File: src/rtl/cwc_trig_capture.sv
// Trigger/capture controller for the on-chip logic analyser: it matches probe conditions and writes samples into a ring buffer.
// Optional macro CWC_CAP_QUAL_EN adds sample qualification, so only qualifying samples are written.
module cwc_trig_capture #(
  parameter int unsigned DIN_W  = 32,
  parameter int unsigned ADDR_W = 10,
  parameter int unsigned CNT_W  = 16
) (
  input  logic              trig_clk,
  input  logic              trig_rst,
  input  logic              arm,
  input  logic              abort,
  input  logic [DIN_W-1:0]  din,
  input  logic [DIN_W-1:0]  cfg_mask,
  input  logic [DIN_W-1:0]  cfg_value,
  input  logic [DIN_W-1:0]  cfg_edge,
  input  logic              cfg_mode,
  input  logic [CNT_W-1:0]  cfg_trig_cnt,
  input  logic [ADDR_W-1:0] cfg_post,
`ifdef CWC_CAP_QUAL_EN
  input  logic [DIN_W-1:0]  cfg_qual_mask,
  input  logic [DIN_W-1:0]  cfg_qual_value,
`endif
  output logic              wt_ce,
  output logic              wt_en,
  output logic [ADDR_W-1:0] wt_addr,
  output logic [DIN_W-1:0]  wt_data,
  output logic [ADDR_W-1:0] trig_addr,
  output logic              armed,
  output logic              triggered,
  output logic              done,
  output logic              wrapped
);

  typedef enum logic [1:0] {ST_IDLE, ST_WAIT, ST_POST, ST_DONE} state_t;

  state_t            state_q;
  logic [DIN_W-1:0]  din_q, din_d;
  logic              first_q;
  logic [DIN_W-1:0]  mask_r, value_r, edge_r;
  logic              mode_r;
  logic [CNT_W-1:0]  target_r, cnt_q, cnt_inc;
  logic [ADDR_W-1:0] post_r, post_cnt, ptr;
  logic [DIN_W-1:0]  level_ok, edge_ok, bit_ok;
  logic              match, hit, qual_ok, wr;

`ifdef CWC_CAP_QUAL_EN
  logic [DIN_W-1:0]  qmask_r, qvalue_r;
  assign qual_ok = ((din_q ^ qvalue_r) & qmask_r) == '0;
`else
  assign qual_ok = 1'b1;
`endif

  // Per-bit compare of the stage-1 sample; edge bits also need a change from the previous sample.
  always_comb begin
    level_ok = ~(din_q ^ value_r);
    edge_ok  = level_ok & (din_q ^ din_d) & {DIN_W{~first_q}};
    bit_ok   = (edge_r & edge_ok) | (~edge_r & level_ok);
  end

  assign match   = mode_r ? (|(bit_ok & mask_r)) : (&(bit_ok | ~mask_r));
  assign cnt_inc = (&cnt_q) ? cnt_q : cnt_q + CNT_W'(1);
  assign hit     = (state_q == ST_WAIT) && match && (cnt_inc == target_r);
  assign wr      = ((state_q == ST_WAIT) && (qual_ok || hit)) ||
                   ((state_q == ST_POST) && (post_cnt != '0) && qual_ok);

  always_ff @(posedge trig_clk or posedge trig_rst) begin
    if (trig_rst) begin
      state_q   <= ST_IDLE;
      din_q     <= '0;
      din_d     <= '0;
      first_q   <= 1'b0;
      mask_r    <= '0;
      value_r   <= '0;
      edge_r    <= '0;
      mode_r    <= 1'b0;
      target_r  <= '0;
      cnt_q     <= '0;
      post_r    <= '0;
      post_cnt  <= '0;
      ptr       <= '0;
`ifdef CWC_CAP_QUAL_EN
      qmask_r   <= '0;
      qvalue_r  <= '0;
`endif
      wt_ce     <= 1'b0;
      wt_en     <= 1'b0;
      wt_addr   <= '0;
      wt_data   <= '0;
      trig_addr <= '0;
      armed     <= 1'b0;
      triggered <= 1'b0;
      done      <= 1'b0;
      wrapped   <= 1'b0;
    end else begin
      din_q   <= din;
      din_d   <= din_q;
      wt_data <= din_q;
      wt_en   <= 1'b0;
      if (abort) begin
        state_q   <= ST_IDLE;
        wt_ce     <= 1'b0;
        trig_addr <= '0;
        armed     <= 1'b0;
        triggered <= 1'b0;
        done      <= 1'b0;
        wrapped   <= 1'b0;
      end else begin
        if (wr) begin
          wt_en   <= 1'b1;
          wt_addr <= ptr;
          ptr     <= ptr + ADDR_W'(1);
          if (ptr == '1) wrapped <= 1'b1;
        end
        case (state_q)
          ST_IDLE, ST_DONE: begin
            if (arm) begin
              mask_r    <= cfg_mask;
              value_r   <= cfg_value;
              edge_r    <= cfg_edge;
              mode_r    <= cfg_mode;
              target_r  <= (cfg_trig_cnt == '0) ? CNT_W'(1) : cfg_trig_cnt;
              post_r    <= cfg_post;
`ifdef CWC_CAP_QUAL_EN
              qmask_r   <= cfg_qual_mask;
              qvalue_r  <= cfg_qual_value;
`endif
              cnt_q     <= '0;
              ptr       <= '0;
              wt_addr   <= '0;
              first_q   <= 1'b1;
              trig_addr <= '0;
              wrapped   <= 1'b0;
              triggered <= 1'b0;
              done      <= 1'b0;
              armed     <= 1'b1;
              wt_ce     <= 1'b1;
              state_q   <= ST_WAIT;
            end
          end
          ST_WAIT: begin
            first_q <= 1'b0;
            if (match) cnt_q <= cnt_inc;
            if (hit) begin
              trig_addr <= ptr;
              triggered <= 1'b1;
              post_cnt  <= post_r;
              state_q   <= ST_POST;
            end
          end
          ST_POST: begin
            if (post_cnt == '0) begin
              state_q <= ST_DONE;
              done    <= 1'b1;
              armed   <= 1'b0;
              wt_ce   <= 1'b0;
            end else if (qual_ok) begin
              post_cnt <= post_cnt - ADDR_W'(1);
            end
          end
          default: state_q <= ST_IDLE;
        endcase
      end
    end
  end

endmodule

File: config.mk
export PLATFORM = asap7
export DESIGN_NAME = cwc_trig_capture
export DESIGN_NICKNAME = d
export VERILOG_FILES = /design/src/rtl/cwc_trig_capture.sv
export SDC_FILE = /design/constraint.sdc
export NUM_CORES = 1
export LEC_CHECK = 0
export ABC_AREA = 0
export BUFFER_PORTS_ARGS = -buffer_cell BUFx3_ASAP7_75t_R
export CAP_MARGIN = 5
export CORE_ASPECT_RATIO = 0.7
export CORE_MARGIN = 1.5
export CORE_UTILIZATION = 30
export CORNER = TC
export CTS_BUF_LIST = BUFx4_ASAP7_75t_R
export CTS_CLUSTER_SIZE = 20
export DETAILED_ROUTE_END_ITERATION = 7
export PLACE_DENSITY_LB_ADDON = 0.15
export SYNTH_ARGS = -nofsm -noshare
export SYNTH_HDL_FRONTEND = slang
export SYNTH_SLANG_ARGS = --single-unit
File: constraint.sdc
# times in ps, capacitances in fF
create_clock -name trig_clk -period 1341 [get_ports trig_clk]
set_input_delay 268.2 -clock trig_clk [delete_from_list [all_inputs] [get_ports trig_clk]]
set_output_delay 268.2 -clock trig_clk [all_outputs]
set_load 2 [all_outputs]
-- After elaboration in Yosys (flattened, before gate mapping)
Cells that the tools add are included.
- register bits after elaboration: 251
- bits of input ports: 159
- output and inout port bits: 58
- logic and storage cells: 115
- add/sub/neg operators: 3
- equality and inequality tests: 12
- mux-type cells: 43
- bitwise gates (word level): 14
- reductions and logical operators: 23
- operators by type and width (operator ; count):
    32-bit AND ; 5
    10-bit 2-to-1 mux ; 11
    32-bit NOT ; 3
    16-bit 2-to-1 mux ; 4
    32-bit OR ; 2
    32-bit bitwise XOR ; 2
    10-bit case mux with 2 select lines ; 2
    16-bit case mux with 2 select lines ; 1
    32-bit AND reduction ; 1
    32-bit OR reduction ; 1
    16-bit by 1-bit adder with 16-bit output, second input constant ; 1
    16-bit == test ; 1
    16-bit logical NOT ; 1
    1-bit 2-to-1 mux ; 16
    16-bit AND reduction ; 1
    3-bit AND reduction ; 5
    10-bit by 1-bit adder with 10-bit output, second input constant ; 1
    10-bit == test, second input constant ; 1
    10-bit logical NOT ; 1
    10-bit nonzero test ; 1
    10-bit by 1-bit subtractor with 10-bit output, second input constant ; 1
    2-bit 2-to-1 mux ; 4
    2-bit inequality test, second input constant ; 4
    1-bit case mux with 2 select lines ; 4
    13 further kinds ; 21

-- Logic depth before layout (Yosys ltp)
Gate-level depths: netlist of run 1.
- depth after elaboration: 14
- gate-level depth with buffers: 15
- depth with buffers taken out: 10

-- Least setup slack after synthesis of run 1
OpenSTA, ideal clock, no wires.
- kind: input port to flip-flop
- start point: in abort
- end point: reg post_cnt[2]
- library setup time: 8.5 ps
- arrival: 489.7 ps
- required time: 1332.5 ps
- slack: 842.8 ps
- stages: 9
- path buffers: 3
- path through: BUFx2 -> OR2x2 -> BUFx2 -> OR2x2 -> INVx1 -> OA21x2 -> BUFx6f -> NAND2x1 -> OA211x2
- longest elaborated chain between the ends: 2
- ends and longest elaborated chain (item ; line ; RTL):
    start: declaration ; 11 ; input logic abort,
    1-bit NOT (no line) ; -- ;
    4-bit AND reduction (no line) ; -- ;
    end signal: assignment ; 146 ; post_cnt <= post_r;
    end signal: assignment ; 157 ; post_cnt <= post_cnt - ADDR_W'(1);
    end: declaration ; 42 ; logic [ADDR_W-1:0] post_r, post_cnt, ptr;
Every way passes these cells.
A chain may end at the register's enable or synchronous reset.

-- Worst setup path after layout of run 1
- start point: reg cnt_q[1]
- end point: reg trig_addr[3]
- longest elaborated chain between the ends: 6
- elaborated cells between the ends (all ways): 7
- classes of those cells: add/sub: 1; eq/ne: 2; mux: 1; reduce/logical: 3
- ends and longest elaborated chain (item ; line ; RTL):
    start: declaration ; 41 ; logic [CNT_W-1:0] target_r, cnt_q, cnt_inc;
    start signal: assignment ; 142 ; if (match) cnt_q <= cnt_inc;
    16-bit by 1-bit adder with 16-bit output or 16-bit AND reduction (tied branches) ; 61 ; assign cnt_inc = (&cnt_q) ? cnt_q : cnt_q + CNT_W'(1);
    16-bit 2-to-1 mux (*) ; 61 ;
    16-bit == test (*) ; 62 ; assign hit = (state_q == ST_WAIT) && match && (cnt_inc == target_r);
    1-bit logical AND (*) ; 62 ;
    3-bit inequality test (no line) (*) ; -- ;
    3-bit AND reduction (no line) (*) ; -- ;
    end signal: assignment ; 144 ; trig_addr <= ptr;
    end: declaration ; 27 ; output logic [ADDR_W-1:0] trig_addr,
Mark *: on every way between the ends. The rest lies on a longest branch, timed or not.

==> impl_results.md, run 1 <==
- RSZ-0062 raised after global routing: no
- Register area: ~95 um2
- Share of cells above drive strength 1: between 30% and 40%
- Power per cell area: 2510 mW/mm2
- Grt peak-use layer: M2
- Internal power: just under 0.4 mW
- Synth cell types: 37
- Finish-stage setup viols: 0
- Logic pwr share: 25.3%
- Hpwl dp: about 3400 um
- Ys async rst share: 100%
- CP Data Required Time: 1420 ps
- Num CTS Buffers: 46
- M2 Use GR: around 18%
- Routed WL per cell: 2.45 um
- Initial core utilization: a little under a third
- GPL Wtd Cong: about 0.55
- CP Data Arrival Time: 776 ps
- Post-DR vias/cell: a little under 7
- Die H: 23.9 um
- Worst-Margin Slew: 409 ps
- Cts hold-fix bufs: 0
- Most common cell in the netlist: DFFASRHQNx1
- Area occupied by multi-input gates: ~79 um2
- Seq/Total Area, Yosys: between 50% and 60%
- Synth Instances: 1248
- Die ar.: 784 um2
- Synth Register Bits: roughly 250
- Post-cts gate resize count: 0
- P&R area growth vs syn: 20.9%
- Hold WS: approximately 49 ps
- Worst Path Max Fanout: 22
- Crit path time final: between 600 and 700 ps
- Setup_tns: 0 ps
- Crit path max-delay cell type: OR4x1
- I/O Pins: about 220
- Post-synth top area share: roughly 51%
- Sinks on the clock net: 251
- Hold crit path type: flop to flop
- CTS Buffer Depth: 3
- Worst-path clk slew: approximately 18 ps
- Worst stage delay on the critical path: approximately 120 ps
- Gr usage total: a little over 7%
- Final WS setup: about 640 ps
- Worst path cell trace: OR5x1, OR4x1, AND2x2, OA211x2, OA21x2, AND5x1, OA211x2, AO21x2, AOI211x1, AO32x2
- Clock skew: 8.36 ps
- Largest net degree at the start of global routing: about 150
- Total power draw: 0.566 mW
- Iter 0 DRT Violations: between 300 and 400
- Startpoint types: flop
- Switching Fraction: between 30 and 40%
- CTS Root Cell: BUFx4
- Leading area contributor after synthesis: DFFASRHQNx1
- Final WL: approximately 4700 um
- Final Non-Filler Cells: a little under 2000
- Failing checks: slew limit
- GR M3 Demand/Resource: roughly an eighth
- Rel. slew slack: -27.7%
- CTS H-Tree Depth: 2
- Grt ovf: 0
- Most frequent cells after synthesis: DFFASRHQNx1, INVx1, OA21x2, NAND2x1, AO21x1
- Peak Freq: ~1400 MHz
- Critical path type: flop to flop
- PortBufs: 216
- Fillers: 3016
- Max-cap violations: 0
- Switching power: between 0.15 and 0.2 mW
- Vias post-DR: roughly 13000
- Most used cell, CP: OA211x2
- Post-CTS Setup Bufs: 0
- GR M4 Demand/Resource: around 3.1%
- Flop pwr share: ~43%
- Drt drc: 0
- DRT antenna net count: 0
- Syn. warnings: 1
- Clk pwr share: roughly a third
- Vias in the first global route: about 12000
- N_diodes: 0
- Worst IR drop on VDD: 0.659 mV
- CTS tree: built
- Die Span X: roughly 33 um
- Post-layout net count: 1865
- Worst Setup End Kind: flop
- Dpl cells: 1848
- Final Cycle Share: a little over 50%
- Drt pass-1 iters: 4
- DP Worst Slack: between 600 and 700 ps
- Top FF cell, synth: DFFASRHQNx1
- Skew-Pair Late Insertion Delay: between 100 and 150 ps
- Final Slew Violations: 80
- Final hold viol count: 0
- Status: finished, violations left
- Synth Area per Inst: between 0.1 and 0.15 um2
- Post-Syn Area: ~190 um2
- Top cells by area, synth: DFFASRHQNx1, OA21x2, NAND2x1, INVx1, AO21x1
- Global-route wire length before repair: approximately 7000 um
- Area of the core: just over 600 um2
- # rows: 76
- P_leak: around 150 nW
## metrics by stage
| step | util [%] | instance area, um2 |
|---|---|---|
| finish | 36.9 | 226 |
| global route | 36.9 | 226 |
| CTS | 36.9 | 225 |
| detailed placement | 35.6 | 218 |
| global placement | 35.6 | 218 |
| floorplan | - | 198 |
## worst paths after layout
path / slack (ps) / to / startpoint / cells past startpoint
setup / recovery: 644 / trig_addr[3]$_DFFE_PP0P_ / cnt_q[1]$_DFFE_PP0P_ / 10
hold / removal: 49 / din_d[15]$_DFF_PP0_ / din_q[15]$_DFF_PP0_ / 1
setup reg to reg: 644 / trig_addr[3]$_DFFE_PP0P_ / cnt_q[1]$_DFFE_PP0P_ / 10
hold reg to reg: 49 / din_d[15]$_DFF_PP0_ / din_q[15]$_DFF_PP0_ / 1
max in group asynchronous: 904 / din_q[15]$_DFF_PP0_ / trig_rst / 4
min in group asynchronous: 174 / post_r[2]$_DFFE_PP0P_ / trig_rst / 2
## layout by cell type, fill, tap and decap left out, types with 4 or more instances in the layout
cell type and n:
OAI21x1 16, XNOR2x2 22, AOI22x1 10, OR4x1 38
BUFx4 69, AO32x2 9, INVx2 7, AND5x1 6
OR3x1 20, NAND2x1 148, INVx1 180, AND2x2 42
DFFASRHQNx1 251, OA31x2 18, TIEHIx1 251, AOI21x1 15
AOI211x1 4, OR2x2 11, NOR2x1 34, AO221x1 5
OA211x2 7, OA21x2 158, AO22x1 10, AND3x1 32
AO32x1 6, OR5x1 5, AND4x1 44, AO21x1 67
BUFx3 219, OAI22x1 13
## cell families (layout without fill, tap and decap cells)
group                     Yosys count  after routing  synth area share, %
AOI/OAI and AO/OA                 342            342                 20.8
xor gates and xnor gates           26             26                 2.24
buffers and inverters             244            482                 6.98
and+or+nand+nor                   384            384                 19.0
other                               1            251               0.0234
DFF                               251            251                 50.9
## flip-flops by register name, summed over array words and instances (netlist names)
signal / flops
done: 1
mask_r: 32
first_q: 1
target_r: 16
armed: 1
cnt_q: 16
state_q: 2
value_r: 32
din_d: 32
mode_r: 1
post_r: 10
triggered: 1
trig_addr: 10
wrapped: 1
edge_r: 32
wt_addr: 10
wt_en: 1
din_q: 32
ptr: 10
post_cnt: 10
## routing by layer
| metal | up-vias | routed length [um] |
|---|---|---|
| M1 | 4889 | - |
| M2 | 7523 | 1990 |
| M3 | 716 | 1970 |
| M4 | 231 | 477 |
| M5 | 2 | 286 |
| M6 | 0 | 0 |
| M7 | - | 0 |
## power by group through the flow
stage	Combinational (mW)	Clock, mW	Sequential [mW]
after floorplan	0.118	0	0.245
after global placement	0.142	0	0.250
after detailed placement	0.143	0	0.250
after CTS	0.144	0.182	0.246
after global routing	0.151	0.191	0.248
final	0.143	0.178	0.245
## worst max-delay path, delay by kind of cell, from the launching register on
kind             cells  cell delay [ps]
AO/OA/AOI/OAI        6              264
flip-flops           1               86
AND/OR/NAND/NOR      4              308
## cell type report
class / count / area share [%]
multi-input cells: 752 / 34.8
clock inverters: 9 / 0.245
inverters: 181 / 3.52
tie cells: 251 / 4.86
well taps: 191 / 2.47
repair buffers: 223 / 8.89
clock buffers: 69 / 3.12
flip-flops and latches: 251 / 42.1
(Power assumes the default switching activity.)
==> run 2: changes to the inputs <==
--- a/config.mk
+++ b/config.mk
@@ -5,7 +5,7 @@
 export SDC_FILE = /design/constraint.sdc
 export NUM_CORES = 1
 export LEC_CHECK = 0
-export ABC_AREA = 0
+export ABC_AREA = 1
 export BUFFER_PORTS_ARGS = -buffer_cell BUFx3_ASAP7_75t_R
 export CAP_MARGIN = 5
 export CORE_ASPECT_RATIO = 0.7
==> constraint.sdc (replaced) <==
# times in ps, capacitances in fF
create_clock -name trig_clk -period 630 [get_ports trig_clk]
set_input_delay 126 -clock trig_clk [delete_from_list [all_inputs] [get_ports trig_clk]]
set_output_delay 126 -clock trig_clk [all_outputs]
set_load 2 [all_outputs]
==> run 2 against run 1 <==
The flow now finishes without violations. Fmax increased by 30%. Clock power grew 110%. Critical path depth rose by 4. Sequential power increased to 3.1 times the previous value. Sequential share of layout area is 3.2 points lower. Register-to-register slack lost 550 ps. Die area rose by 8.0%. Critical endpoint is now trig_addr[7]$_DFFE_PP0P_. Largest cell class unchanged.
==> impl_results.md, run 2 <==
- Cts hold-fix bufs: 0
- Most frequent cells after synthesis: DFFASRHQNx1, NOR2x1, INVx1, AO21x1, NAND2x1
- Largest net degree at the start of global routing: ~120
- N_diodes: 0
- Switching Fraction: around two fifths
- Power per cell area: 8480 mW/mm2
- Worst Path Max Fanout: 17
- Worst path cell trace: NOR2x2, NAND2x2, NOR2x2, NAND2x2, OAI21x1, XOR2x2, NAND2x1, NOR2x1, NAND2x1, NOR2x1, NAND2x1, OAI21x1, NAND3x1, NAND2x1
- Most used cell, CP: NAND2x1
- RSZ-0062 raised after global routing: no
- R2R Path End: trig_addr[7]$_DFFE_PP0P_
- # rows: 80
- Synth Register Bits: between 200 and 300
- Crit path max-delay cell type: DFFASRHQNx1
- Worst Hold End: din_q[20]$_DFF_PP0_
- Clock skew: slightly above 10 ps
- Internal power: 1.20 mW
- Final Instance Area: 244 um2
- Global-route wire length before repair: ~7400 um
- CTS H-Tree Depth: 2
- Hold WS: just over 20 ps
- Crit Reg-Reg Startpoint: cnt_q[0]$_DFFE_PP0P_
- Fillers: approximately 3400
- Synth cell types: 33
- CTS Buffer Depth: 3
- Vias in the first global route: between 10000 and 15000
- Post-cts gate resize count: 0
- Die ar.: between 800 and 900 um2
- Sinks on the clock net: ~250
- P_leak: 156 nW
- Worst stage delay on the critical path: around 86 ps
- P&R area growth vs syn: 20.1%
- Worst-path clk slew: between 15 and 20 ps
- Crit path time final: 538 ps
- Post-layout net count: 2110
- CP Data Arrival Time: around 620 ps
- Vias post-DR: between 10000 and 15000
- Finish-stage setup viols: 0
- R2r worst-path depth: 14
- Top cells by area, synth: DFFASRHQNx1, NOR2x1, AO21x1, NAND2x1, INVx1
- Top FF cell, synth: DFFASRHQNx1
- Num CTS Buffers: 48
- Setup crit start: cnt_q[0]$_DFFE_PP0P_
- Worst IR drop on VDD: between 2 and 3 mV
- CTS Root Cell: BUFx4
- Routed WL per cell: around 2.3 um
- Ys async rst share: 100%
- Setup_tns: 0 ps
- I/O Pins: 217
- Status: finished clean
- Commonest cells after routing, fill and taps aside: NOR2x1, DFFASRHQNx1, TIEHIx1
- Post-CTS Setup Bufs: 0
- Setup slack, reg-to-reg: just over 90 ps
- Seq/Total Area, Yosys: between 40% and 50%
- PortBufs: between 200 and 250
- GPL Wtd Cong: about 0.55
- Grt ovf: 0
- CP Data Required Time: 714 ps
- Hpwl dp: 3710 um
- Post-DR vias/cell: roughly 6.5
- Synth Instances: between 1000 and 1500
- M3 WL post-DR: about 2100 um
- Syn. warnings: 1
- Final hold viol count: 0
- Leading area contributor after synthesis: DFFASRHQNx1
- Die H: roughly 25 um
- Drt pass-1 iters: 4
- Gr usage total: under 10%
- Hold crit path type: input pin to flop
- Area of the core: approximately 670 um2
- Max-cap violations: 0
- Switching power: between 0.8 and 0.9 mW
- Final Slew Violations: 0
- M2 wire length: between 2000 and 2500 um
- DRT antenna net count: 0
- WL M4: about 450 um
- Post-synth top area share: a little under half
- Drt drc: 0
- Critical path type: flop to flop
- Clk pwr share: a little under a fifth
- Share of cells above drive strength 1: between 20% and 30%
- Startpoint types: flop
- Post-Syn Area: 204 um2
- Synth Area per Inst: around 0.14 um2
- Initial core utilization: between 30 and 40%
- Final WL: a little under 5000 um
- Worst-Margin Slew: slightly below 300 ps
- CTS tree: built
- Hold path startpoint: din[20]
- Rel. slew slack: under 10%
- Peak Freq: around 1900 MHz
- Skew-Pair Late Insertion Delay: 105 ps
- Flop pwr share: roughly 37%
- Die Span X: about 34 um
- Cell count of the worst hold path: 1
- Logic pwr share: 44.8%
- Iter 0 DRT Violations: between 200 and 300
- Dpl cell area: approximately 240 um2
- Worst Setup End Kind: flop
- Final Cycle Share: a little under nine tenths
run 2: worst max path at each step:
stage / to
after floorplan: armed$_DFFE_PP0P_
after global placement: triggered$_DFFE_PP0P_
after detailed placement: trig_addr[7]$_DFFE_PP0P_
after CTS: trig_addr[7]$_DFFE_PP0P_
after global routing: triggered$_DFFE_PP0P_
final: trig_addr[7]$_DFFE_PP0P_
run 2: cells by family (layout without fill, tap and decap cells):
logic type / after synthesis / count (layout) / share of synthesized area [%]
buf+inv: 269 / 528 / 6.78
other cells: 1 / 251 / 0.0215
flops: 251 / 251 / 46.7
compound gates: 359 / 359 / 17.8
xor+xnor: 18 / 18 / 1.43
simple gates: 577 / 577 / 27.2
run 2: power by group through the flow:
stage	logic (mW)	clock network [mW]	registers [mW]
after global routing	0.986	0.414	0.773
final	0.928	0.382	0.761
after floorplan	0.801	0	0.750
after CTS	0.936	0.393	0.763
after global placement	0.929	0	0.772
after detailed placement	0.933	0	0.772
run 2: layout make-up:
type	instances	area, um2	area share, %
Clock buffer	67	6.84	2.80
Clock inverter	16	1.01	0.412
Inverter	215	9.52	3.90
Multi-Input combinational cell	954	94.6	38.7
Sequential cell	251	95.1	38.9
Tap cell	201	5.86	2.40
Tie cell	251	11.0	4.49
Timing Repair Buffer	230	20.5	8.38
run 2: layer usage:
layer  track usage [%]  share of wire (%)  vias to the layer above
M3                12.3                 43                      656
M2                17.3                 43                     7854
M6                   0                  0                        0
M5                2.27                5.0                        2
M1                   -                  -                     5382
M7                   0                  0                        -
M4                2.78                9.0                      230
run 2: critical path, delay by kind of cell, from the launching register on:
kind	cells	cell delay, ps
simple gates	11	260
flops	1	86
xor+xnor	1	42
compound gates	2	115
run 2: through the flow:
| stage | setup slack, ps | utilization, % | power, mW | cells |
|---|---|---|---|---|
| final | 92.3 | 36.4 | 2.07 | 2185 |
| after global placement | 102 | 35.2 | 1.70 | 2102 |
| after CTS | 92.7 | 36.4 | 2.09 | 2185 |
| after global routing | 71.9 | 36.4 | 2.17 | 2185 |
| after floorplan | 166 | - | 1.55 | 1725 |
| after detailed placement | 94.3 | 35.2 | 1.70 | 2102 |
==> run 3: changes to the inputs <==
--- a/config.mk
+++ b/config.mk
@@ -8,7 +8,7 @@
 export ABC_AREA = 1
 export BUFFER_PORTS_ARGS = -buffer_cell BUFx3_ASAP7_75t_R
 export CAP_MARGIN = 5
-export CORE_ASPECT_RATIO = 0.7
+export CORE_ASPECT_RATIO = 0.75
 export CORE_MARGIN = 1.5
 export CORE_UTILIZATION = 30
 export CORNER = TC
==> constraint.sdc (replaced) <==
# times in ps, capacitances in fF
create_clock -name trig_clk -period 610 [get_ports trig_clk]
set_input_delay 122 -clock trig_clk [delete_from_list [all_inputs] [get_ports trig_clk]]
set_output_delay 122 -clock trig_clk [all_outputs]
set_load 2 [all_outputs]
==> run 3 against run 2 <==
Register-to-register slack got worse by 21 ps. Die area decreased by 0.10%. Combinational power up 2.8%. Clock power about the same. Cell area is essentially flat. Via count is essentially flat. Core utilization hardly changed. Cell count about the same. Clock skew fell by 1.6 ps. Non-clock buffer count is the same. Global-route usage decreased by 0.25 points. Critical path type unchanged. Critical endpoint is now post_cnt[2]$_DFFE_PP0P_.
==> impl_results.md, run 3 (synthesis gave the netlist of run 2 again) <==
- Commonest cells after routing, fill and taps aside: NOR2x1, DFFASRHQNx1, TIEHIx1
- GPL Wtd Cong: between 0.5 and 0.6
- Status: finished clean
- Top delay family on crit path: simple AND/OR/NAND/NOR gates
- PortBufs: around 220
- Die H: roughly 26 um
- Worst-path clk slew: approximately 19 ps
- Area of the core: 673 um2
- Routed WL per cell: approximately 2.2 um
- Grt ovf: 0
- Peak Freq: roughly 1900 MHz
- CTS tree: built
- Initial core utilization: between 30 and 40%
- CP Data Arrival Time: between 600 and 700 ps
- Fillers: 3375
- Hpwl dp: approximately 3600 um
- CP Data Required Time: just under 700 ps
- Post-DR vias/cell: about 6.5
- Sinks on the clock net: between 200 and 300
- Post-layout net count: 2108
- Vias in the first global route: approximately 13000
- Worst-Margin Slew: 208 ps
- Post-CTS Setup Bufs: 0
- Hold crit path type: input pin to flop
- Worst IR drop on VDD: roughly 2.4 mV
- # rows: 83
- Finish-stage setup viols: 0
- Worst path cell trace: NOR2x2, NAND2x2, NOR2x2, NAND2x2, OAI21x1, XOR2x2, NAND2x1, NOR2x1, NAND2x1, NOR2x1, NAND2x1, OAI21x1, NAND3x1, NAND2x2
- CTS Root Cell: BUFx4
- Final WL: 4790 um
- P&R area growth vs syn: 20.1%
- Die Span X: 33.1 um
- Buffers & Inverters on Critical Path: 0
- DRT antenna net count: 0
- I/O Pins: roughly 220
- Worst Path Max Fanout: 17
- CTS Buffer Depth: 3
- Final Cycle Share: 88.3%
- Power per cell area: about 8700 mW/mm2
- Worst stage delay on the critical path: ~86 ps
- Worst Setup End Kind: flop
- Startpoint types: flop
- Total power draw: 2.12 mW
- Die ar.: approximately 850 um2
- Vias post-DR: 14100
- Setup_tns: 0 ps
- Largest net degree at the start of global routing: about 120
- Num CTS Buffers: 46
- Iter 0 DRT Violations: between 200 and 300
- Cts hold-fix bufs: 0
- Drt drc: 0
- Share of cells above drive strength 1: between 20% and 30%
- Max-cap violations: 0
- Post-cts gate resize count: 0
- CTS H-Tree Depth: 2
- Final Slew Violations: 0
- N_diodes: 0
- P_leak: 156 nW
- Crit path time final: 539 ps
- Final hold viol count: 0
- Global-route wire length before repair: 7270 um
- Clock skew: 8.72 ps
- Crit path max-delay cell type: DFFASRHQNx1
- Rel. slew slack: between 30% and 40%
- Drt pass-1 iters: 3
- Skew-Pair Late Insertion Delay: approximately 100 ps
- Gr usage total: slightly below 7%
- RSZ-0062 raised after global routing: no
- Critical path type: flop to flop
run 3: changes by cell type in the layout (fill, tap and decap cells not counted):
cell    delta
INVx5      -1
BUFx24     +1
BUFx3      -4
BUFx10     -2
BUFx6f     +5
INVx4      +1
INVx3      -1
BUFx4      -4
run 3: worst reg2reg max path: cells and delay by family (launching register included):
kind             cells  stage delay, ps
XOR/XNOR             1              42
AND/OR/NAND/NOR     11             277
flip-flops           1              86
AO/OA/AOI/OAI        2             114
run 3: worst paths after layout:
check	from	to	slack (ps)	cells past startpoint
max	cnt_q[0]$_DFFE_PP0P_	post_cnt[2]$_DFFE_PP0P_	71	14
min	din[25]	din_q[25]$_DFF_PP0_	16	1
max reg2reg	cnt_q[0]$_DFFE_PP0P_	post_cnt[2]$_DFFE_PP0P_	71	14
min reg2reg	din_q[24]$_DFF_PP0_	din_d[24]$_DFF_PP0_	57	1
max in group asynchronous	trig_rst	mask_r[31]$_DFFE_PP0P_	446	3
min in group asynchronous	trig_rst	edge_r[7]$_DFFE_PP0P_	28	2
run 3: stage by stage:
stage	hold slack [ps]	instances	utilization (%)	setup slack, ps	area [um2]
floorplan	56.3	1725	-	150	215
global placement	59.1	2108	35.2	81.0	237
detailed placement	59.0	2108	35.2	72.3	237
CTS	7.78	2186	36.3	72.5	244
global route	2.69	2187	36.3	41.3	245
finish	16.2	2187	36.3	71.1	245
run 3: routing by layer:
| metal | GRT usage [%] | wire length [um] | share of wire (%) |
|---|---|---|---|
| M6 | 0 | 0 | 0 |
| M5 | 1.95 | 209 | 4.4 |
| M4 | 2.47 | 376 | 7.8 |
| M3 | 12.8 | 2200 | 46 |
| M2 | 15.8 | 2000 | 42 |
| M7 | 0 | 0 | 0 |
run 3: area by class of cell:
type / count / area (um2) / share of cell area (%)
inverters: 215 / 9.52 / 3.89
flip-flops and latches: 251 / 95.1 / 38.9
clock inverters: 15 / 0.919 / 0.376
clock buffers: 63 / 6.43 / 2.63
well taps: 208 / 6.07 / 2.48
multi-input cells: 954 / 94.6 / 38.7
repair buffers: 230 / 20.9 / 8.54
tie cells: 251 / 11.0 / 4.49
run 3: power breakdown:
part	internal [mW]	total (mW)	switching, mW
clock	0.189	0.379	0.190
sequential	0.631	0.785	0.154
combinational	0.410	0.954	0.543
